File: config.mk
export PLATFORM = ihp-sg13g2
export DESIGN_NAME = muxn_cfg_loader
export DESIGN_NICKNAME = d
export VERILOG_FILES = /design/src/rtl/muxn_cfg_loader.sv
export SDC_FILE = /design/constraint.sdc
export NUM_CORES = 1
export LEC_CHECK = 0
export ABC_CLOCK_PERIOD_IN_PS = 1000
export BUFFER_PORTS_ARGS = -buffer_cell sg13g2_buf_2
export CAP_MARGIN = 10
export CELL_PAD_IN_SITES_DETAIL_PLACEMENT = 0
export CELL_PAD_IN_SITES_GLOBAL_PLACEMENT = 1
export CORE_ASPECT_RATIO = 2
export CORE_MARGIN = 20
export CORE_UTILIZATION = 49
export CTS_BUF_LIST = sg13g2_buf_2
export DETAILED_ROUTE_END_ITERATION = 12
export PLACE_DENSITY_LB_ADDON = 0.1
export SYNTH_ARGS = -nofsm -noshare
export SYNTH_HDL_FRONTEND = slang
export SYNTH_SLANG_ARGS = --single-unit
File: constraint.sdc
create_clock -name clk -period 1 [get_ports clk]
set_input_delay 0.1 -clock clk [delete_from_list [all_inputs] [get_ports clk]]
set_output_delay 0.1 -clock clk [all_outputs]
set_load 0.02 [all_outputs]
File: src/rtl/muxn_cfg_loader.sv
// Serial configuration loader for a bank of select-mux trees.
// Config words are shifted bit-serially into a shadow chain. The shadow is copied
// to the live sel_bus only after the whole chain has been loaded, so the routing
// bank never sees a partially loaded configuration.
module muxn_cfg_loader #(
    parameter int unsigned SWIDTH  = 5,
    parameter int unsigned NUM_MUX = 8,
    parameter int unsigned WORD_W  = 8
) (
    input  logic                        clk,
    input  logic                        rst_n,
    input  logic                        start,
    input  logic                        abort,
    input  logic [WORD_W-1:0]           in_data,
    input  logic                        in_valid,
    output logic                        in_ready,
    output logic [NUM_MUX*SWIDTH-1:0]   sel_bus,
    output logic                        busy,
    output logic                        done
);

    localparam int unsigned ChainLen = NUM_MUX * SWIDTH;
    localparam int unsigned BitsW    = $clog2(ChainLen + 1);
    localparam int unsigned CntW     = $clog2(WORD_W + 1);

    typedef enum logic [1:0] {StIdle, StLoad, StShift, StCommit} state_e;

    state_e              state_q, state_d;
    logic [ChainLen-1:0] shadow_q, shadow_d;
    logic [ChainLen-1:0] sel_q, sel_d;
    logic [WORD_W-1:0]   buf_q, buf_d;
    logic [BitsW-1:0]    bits_left_q, bits_left_d;
    logic [CntW-1:0]     shift_cnt_q, shift_cnt_d;
    logic                done_q, done_d;

    // State and datapath registers; sel_bus only ever moves via sel_d in StCommit.
    always_ff @(posedge clk or negedge rst_n) begin
        if (!rst_n) begin
            state_q     <= StIdle;
            shadow_q    <= '0;
            sel_q       <= '0;
            buf_q       <= '0;
            bits_left_q <= '0;
            shift_cnt_q <= '0;
            done_q      <= 1'b0;
        end else begin
            state_q     <= state_d;
            shadow_q    <= shadow_d;
            sel_q       <= sel_d;
            buf_q       <= buf_d;
            bits_left_q <= bits_left_d;
            shift_cnt_q <= shift_cnt_d;
            done_q      <= done_d;
        end
    end

    // Next-state logic: abort wins over every other action outside StIdle.
    always_comb begin
        state_d     = state_q;
        shadow_d    = shadow_q;
        sel_d       = sel_q;
        buf_d       = buf_q;
        bits_left_d = bits_left_q;
        shift_cnt_d = shift_cnt_q;
        done_d      = 1'b0;
        in_ready    = 1'b0;

        unique case (state_q)
            StIdle: begin
                if (start && !abort) begin
                    state_d     = StLoad;
                    bits_left_d = BitsW'(ChainLen);
                end
            end
            StLoad: begin
                if (abort) begin
                    state_d  = StIdle;
                    shadow_d = '0;
                end else begin
                    in_ready = 1'b1;
                    if (in_valid) begin
                        buf_d   = in_data;
                        state_d = StShift;
                        // Last word may be partial: only bits still owed to the chain are shifted.
                        if (32'(bits_left_q) >= WORD_W) begin
                            shift_cnt_d = CntW'(WORD_W);
                        end else begin
                            shift_cnt_d = CntW'(bits_left_q);
                        end
                    end
                end
            end
            StShift: begin
                if (abort) begin
                    state_d  = StIdle;
                    shadow_d = '0;
                end else begin
                    shadow_d    = {buf_q[0], shadow_q[ChainLen-1:1]};
                    buf_d       = buf_q >> 1;
                    shift_cnt_d = shift_cnt_q - CntW'(1);
                    bits_left_d = bits_left_q - BitsW'(1);
                    if (shift_cnt_q == CntW'(1)) begin
                        state_d = (bits_left_q == BitsW'(1)) ? StCommit : StLoad;
                    end
                end
            end
            StCommit: begin
                state_d = StIdle;
                if (abort) begin
                    shadow_d = '0;
                end else begin
                    sel_d  = shadow_q;
                    done_d = 1'b1;
                end
            end
            default: state_d = StIdle;
        endcase
    end

    assign sel_bus = sel_q;
    assign busy    = (state_q != StIdle);
    assign done    = done_q;

endmodule

==> results of run 1 <==
state kept, by name (all words and copies together), names as in the netlist:
signal and flops:
bits_left_q 6, buf_q 8, done 1, sel_bus 40, shadow_q 40, shift_cnt_q 4
state_q 2
cell usage after synthesis, drive strengths merged:
cell	instances
and4	1
nand3b	1
a21oi	9
a22oi	44
dfrbpq	101
o21ai	9
inv	49
a21o	2
or4	1
xnor2	2
nand3	1
nand2b	5
nor3	7
buf	18
or2	5
and2	1
nor2b	1
nor4	5
mux2	54
a221oi	2
or3	1
nor2	8
nand2	2
path summary, 6_finish.rpt:
check,cells past startpoint,from,to
worst max-delay path,3,state_q[0],busy
worst min-delay path,4,abort,bits_left_q[2]
worst max register to register,8,state_q[0],shadow_q[20]
worst min register to register,2,buf_q[0],shadow_q[39]
max in group asynchronous,4,rst_n,sel_bus[29]
min in group asynchronous,3,rst_n,bits_left_q[1]
repair_timing:
action | in CTS | in global routing
hold buffers | 2 | 9
hold endpoints to repair | 2 | 10
gates resized for setup | 16 | 39
setup buffers | 6 | 21
pin swaps | 3 | 29
setup endpoints to repair | 47 | 70
through the flow:
stage | util, % | hold WS (ns)
2_1_floorplan | - | 0.1970
3_3_place_gp | 55.89 | 0.2934
3_5_place_dp | 55.89 | 0.2993
4_1_cts | 58.59 | 0.005832
5_1_grt | 63.19 | 0.01715
6_report | 63.19 | 0.07249
tightest hold or removal path, cell delays in order:
cell	delay [ns]
buf_2	0.12
nor4_1	0.08
xnor2_1	0.07
nor2_1	0.03
layout make-up:
type	count	area, um2
fill	735	5623
sequential	101	4952
inverter	49	279.4
timing repair buffer	158	2058
clock inverter	11	59.88
multi-input combinational	161	2148
clock buffer	17	154.2
per-layer routing:
metal | vias up | part of all wire [%] | GRT usage, %
Metal5 | - | 0.054 | 0
Metal4 | 2 | 0.92 | 0
Metal3 | 21 | 37 | 8.674
Metal2 | 1297 | 62 | 17.72
Metal1 | 1552 | - | -
power breakdown:
group / switching (W) / internal [W] / total, W
clock network: 0.000824 / 0.000366 / 0.00119
registers: 0.0000949 / 0.00568 / 0.00577
logic: 0.000348 / 0.000433 / 0.000782
kinds of logic after synthesis:
logic type,Yosys count
flip-flops,101
multiplexers,54
XOR/XNOR,2
AND/OR/NAND/NOR,39
AO/OA/AOI/OAI,66
buffers and inverters,67
==> impl_metrics.csv, run 1 <==
group,metric,value,unit
status,outcome,"finished, violations left",
status,violations,"max-fanout violations, negative setup slack",
placement,place_congestion,0.4970,
yosys,synthCells,329,
placement,dp_hpwl,9540,um
clock_tree,cts_sinks,101,
critical_path,cp_top_family,"flip-flops",
clock_tree,cts.path.max_buffers,2,
floorplan,nWellTaps,0,
yosys,syn_area_per_cell,23.31,um2
critical_path,worstSetupEndpointType,"output pin",
drt,wl,13010,um
sta,max_freq,0.9844,GHz
yosys,synth_xor_area_share,0.3787,%
global_route,grt_pass1_vias,2848,
finish,layout_common_cells,"dfrbpq_1, buf_2, inv_1",
sta,timing.final.hold_violations,0,
critical_path,worstPathCellList,"buf_8 -> or2_1 -> buf_8",
drt,ant_nets,0,
power,leakagePower,423.9,nW
critical_path,crit_required,0.90,ns
drt,via_per_inst,5.779,
yosys,synth_compound_area_share,9.209,%
drt,drc_errors,0,
sta,drv_fanout,1,
finish,n_antenna_cell,0,
finish,nets,501,
drt,metal4_length,120,um
job,drv_cap,0,
sta,rsz0062_at_grt,"yes",
yosys,synth_area_leaders,"dfrbpq_1, mux2_1, a22oi_1, inv_1, buf_8",
power,p_per_area,802.4,nW/um2
floorplan,initial_utilization,50.20,%
global_route,track_usage,6.375,%
clock_tree,cts-buffers-inserted,17,
placement,dp_slack,-0.04715,ns
clock_tree,clkTransAtPathRegs,0.08,ns
floorplan,io_pins,56,
drt,wl_metal3,4818,um
yosys,synthMuxAreaShare,12.78,%
yosys,synth_area,7668,um2
global_route,grt_overflow_total,0,
finish,mostFrequentLayoutCell,"dfrbpq_1",
critical_path,critical_path.max_fanout,7,
critical_path,cpMaxStageDelayCell,"dfrbpq_2",
critical_path,cp.arrival,0.92,ns
critical_path,crit_type,"reg -> out",
power,vdd_drop_max,17490,uV
finish,post_route_cells_drive_above_1_share,27.16,%
sta,relSlewSlack,91.12,%
critical_path,crit_path_start_kind,"register",
clock_tree,cts_tree,"built",
floorplan,core_area,15270,um2
sta,skew,0.01101,ns
global_route,grt_first_pass_wirelength,19370,um
yosys,synth_warnings,1,
yosys,synth_top_area_share,64.54,%
yosys,synth_largest_area_cell,"dfrbpq_1",
floorplan,die_y,216.9,um
yosys,synth_simple_gate_area_share,5.112,%
yosys,synth_nets,342,
floorplan,fp.dieW,128.5,um
global_route,grt_max_degree,17,
min_path,hp-class,"in -> reg",
sta,tns,-0.05176,ns
placement,placed_area,8537,um2
drt,post_drt_wl_per_cell,26.18,um
yosys,synth_comb_area_leader,"multiplexers",
clock_tree,clk_latency,0.35,ns
yosys,yosysSeqAreaShare,64.54,%
floorplan,dieArea,27860,um2
floorplan,num_rows,46,
finish,fin_area,9651,um2
clock_tree,htree_levels,4,
sta,finalSetupViolCount,5,
yosys,ys_ff_latch,101,
drt,drt_iter0_drc,157,
finish,stdcell_count,497,
sta,fin_crit_sh,101.6,%
finish,syn2layout_area_growth,25.86,%
critical_path,cp_slowest_stage_delay,0.23,ns
sta,layout_min_cycle_time,1.016,ns
sta,setup_ws,-0.01587,ns
sta,final_max_slew_viol_count,0,
power,power,0.007744,W
clock_tree,clock-root-buffer,"buf_2",
sta,tightest_slew,0.2227,ns
critical_path,worst-path-buf-inv,2,
placement,dp_cells,431,
critical_path,r2r_setup_slack,-0.01,ns
global_route,antenna_found_initial,0,
critical_path,worst_path_most_repeated_cell,"buf_8",
drt,first_pass_iters,4,
yosys,synth_cell_types,32,
placement,portBuffers,55,
drt,drt-metal2-wl,8065,um
drt,vias,2872,
Power figures use the tool's default switching activity.
==> run 2, diff against run 1 <==
--- a/config.mk
+++ b/config.mk
@@ -15,7 +15,7 @@
 export CORE_UTILIZATION = 49
 export CTS_BUF_LIST = sg13g2_buf_2
 export DETAILED_ROUTE_END_ITERATION = 12
-export PLACE_DENSITY_LB_ADDON = 0.1
+export PLACE_DENSITY = 0.84
 export SYNTH_ARGS = -nofsm -noshare
 export SYNTH_HDL_FRONTEND = slang
 export SYNTH_SLANG_ARGS = --single-unit
==> run 2 against run 1 <==
Compared with the run above: the run still ends with max-fanout violations, negative setup slack unresolved; non-clock buffer count decreased by 13; final cell count is 2.6% lower; first-iteration DRC count unchanged; wire length increased by 0.65%; clock power is essentially flat; clock-buffer cell count is the same; sequential share of layout area shrank 0.13 points; register-to-register slack got worse by 0.02 ns; maximum frequency shrank 1.5%; clock skew is 0.0074 ns higher; global-route usage rose by 0.19 points; setup slack lost 0.016 ns; critical endpoint is now sel_bus[6]; largest power group unchanged; highest routed layer is now Metal4.
==> impl_metrics.csv, run 2 (synthesis gave the netlist of run 1 again) <==
group,metric,value,unit
sta,tightest_slew,0.2197,ns
min_path,holdPathEnd,"buf_q[7]",
drt,post_drt_wl_per_cell,27.06,um
clock_tree,cts-buffers-inserted,17,
sta,drv_fanout,1,
global_route,grt_first_pass_wirelength,20150,um
clock_tree,htree_levels,4,
critical_path,crit_required,1.23,ns
power,p_int,0.006466,W
drt,vias,2949,
drt,drc_errors,0,
critical_path,r2r-start,"state_q[0]",
placement,portBuffers,55,
power,clkPwrFrac,15.4,%
power,seqPwrFrac,75.0,%
sta,fin_crit_sh,103.1,%
floorplan,fp.dieW,128.5,um
sta,setup_ws,-0.03150,ns
critical_path,critPathLaunch,"state_q[0]",
floorplan,nWellTaps,0,
sta,timing.final.hold_violations,0,
finish,mostFrequentLayoutCell,"dfrbpq_1",
clock_tree,cts_tree,"built",
drt,drt_iter0_drc,157,
clock_tree,clkTransAtPathRegs,0.09,ns
global_route,antenna_found_initial,0,
global_route,grt_pass1_vias,3029,
min_path,hp-class,"in -> reg",
placement,place_congestion,0.4941,
sta,final_max_slew_viol_count,0,
critical_path,critical_path.max_fanout,7,
finish,fin_util,63.34,%
floorplan,io_pins,56,
critical_path,cp.arrival,1.27,ns
floorplan,die_y,216.9,um
critical_path,r2r_setup_slack,-0.03,ns
finish,stdcell_count,484,
global_route,track_usage,6.561,%
power,p_per_area,799.0,nW/um2
finish,multi_input_area,2161,um2
clock_tree,clk_latency,0.36,ns
clock_tree,cts.path.max_buffers,2,
finish,layout_common_cells,"dfrbpq_1, buf_2, inv_1",
sta,max_freq,0.9695,GHz
finish,nets,488,
critical_path,timing.rr.end,"sel_bus[6]",
drt,wl,13100,um
drt,first_pass_iters,4,
finish,syn2layout_area_growth,26.17,%
floorplan,num_rows,46,
job,drv_cap,0,
finish,nFillCells,706,
placement,placed_area,8479,um2
global_route,grt_max_degree,17,
placement,dp_hpwl,9456,um
critical_path,worstSetupEndpointType,"register",
clock_tree,cts_sinks,101,
power,leakagePower,429.9,nW
sta,finalSetupViolCount,42,
finish,fin_area,9674,um2
power,switching_share,16.34,%
placement,dp_cells,422,
power,vdd_drop_max,4821,uV
power,pwr-share-comb,9.6,%
min_path,hold_path_startpoint,"in_data[7]",
floorplan,initial_utilization,50.20,%
finish,n_antenna_cell,0,
sta,relSlewSlack,91.24,%
drt,via_per_inst,6.093,
drt,ant_nets,0,
finish,post_route_cells_drive_above_1_share,28.51,%
global_route,grt_overflow_total,0,
sta,rsz0062_at_grt,"yes",
floorplan,core_area,15270,um2
status,outcome,"finished, violations left",
clock_tree,clock-root-buffer,"buf_2",
finish,seq_area,4952,um2
sta,skew,0.01844,ns
status,violations,"max-fanout violations, negative setup slack",
min_path,worstHoldPathCells,4,
critical_path,crit_path_start_kind,"register",
critical_path,crit_type,"reg -> reg",
critical_path,ff2ff_path_depth,8,
floorplan,dieArea,27860,um2
power,power_switching,0.001263,W
sta,layout_min_cycle_time,1.031,ns
power,power,0.007729,W
==> run 2: metrics by stage <==
stage	hold WS (ns)	setup slack (ns)	setup TNS, ns
final	0.03926	-0.03150	-0.5997
after global routing	0.01023	-0.1500	-3.663
after CTS	0.008568	-0.04269	-0.08994
after detailed placement	0.3077	0.01131	0
after global placement	0.2971	0.007744	0
after floorplan	0.1970	0.06507	0
==> run 2: final cells by class <==
class	instances	share of cell area (%)
Inverter	49	2.888
Multi-Input combinational cell	161	22.34
Sequential cell	101	51.18
Timing Repair Buffer	145	21.38
Clock buffer	17	1.594
Clock inverter	11	0.6189
==> run 2: layer usage <==
metal	routed length [um]	global-route usage, %
Metal5	0	0
Metal3	5123	9.118
Metal4	294	0.1141
Metal2	7677	17.88
==> run 2: power by group through the flow <==
stage / Clock, W / Sequential, W / Combinational, W
4_1_cts: 0.00122 / 0.00579 / 0.000612
3_3_place_gp: 0 / 0.00591 / 0.000540
5_1_grt: 0.00137 / 0.00580 / 0.000806
2_1_floorplan: 0 / 0.00588 / 0.000378
3_5_place_dp: 0 / 0.00591 / 0.000552
6_report: 0.00119 / 0.00580 / 0.000741
==> run 2: worst max path at each step <==
stage	end	cells past startpoint
2_1_floorplan	buf_q[6]	4
3_3_place_gp	bits_left_q[5]	5
3_5_place_dp	bits_left_q[5]	5
4_1_cts	in_ready	4
5_1_grt	in_ready	4
6_report	sel_bus[6]	8
==> run 2: timing repair <==
action	4_1_cts	5_1_grt
hold buffers	6	4
hold endpoints to repair	8	4
setup buffers	17	10
setup endpoints to repair	27	97
pin swaps	4	35
resized for setup	15	55
==> run 2: critical path, cell delays in order, from the launching register on <==
cell and delay [ns]:
dfrbpq_2 0.23, buf_8 0.08, inv_8 0.02, buf_1 0.06
nor2_2 0.06, nand2_2 0.11, buf_8 0.12, buf_16 0.08
mux2_1 0.13
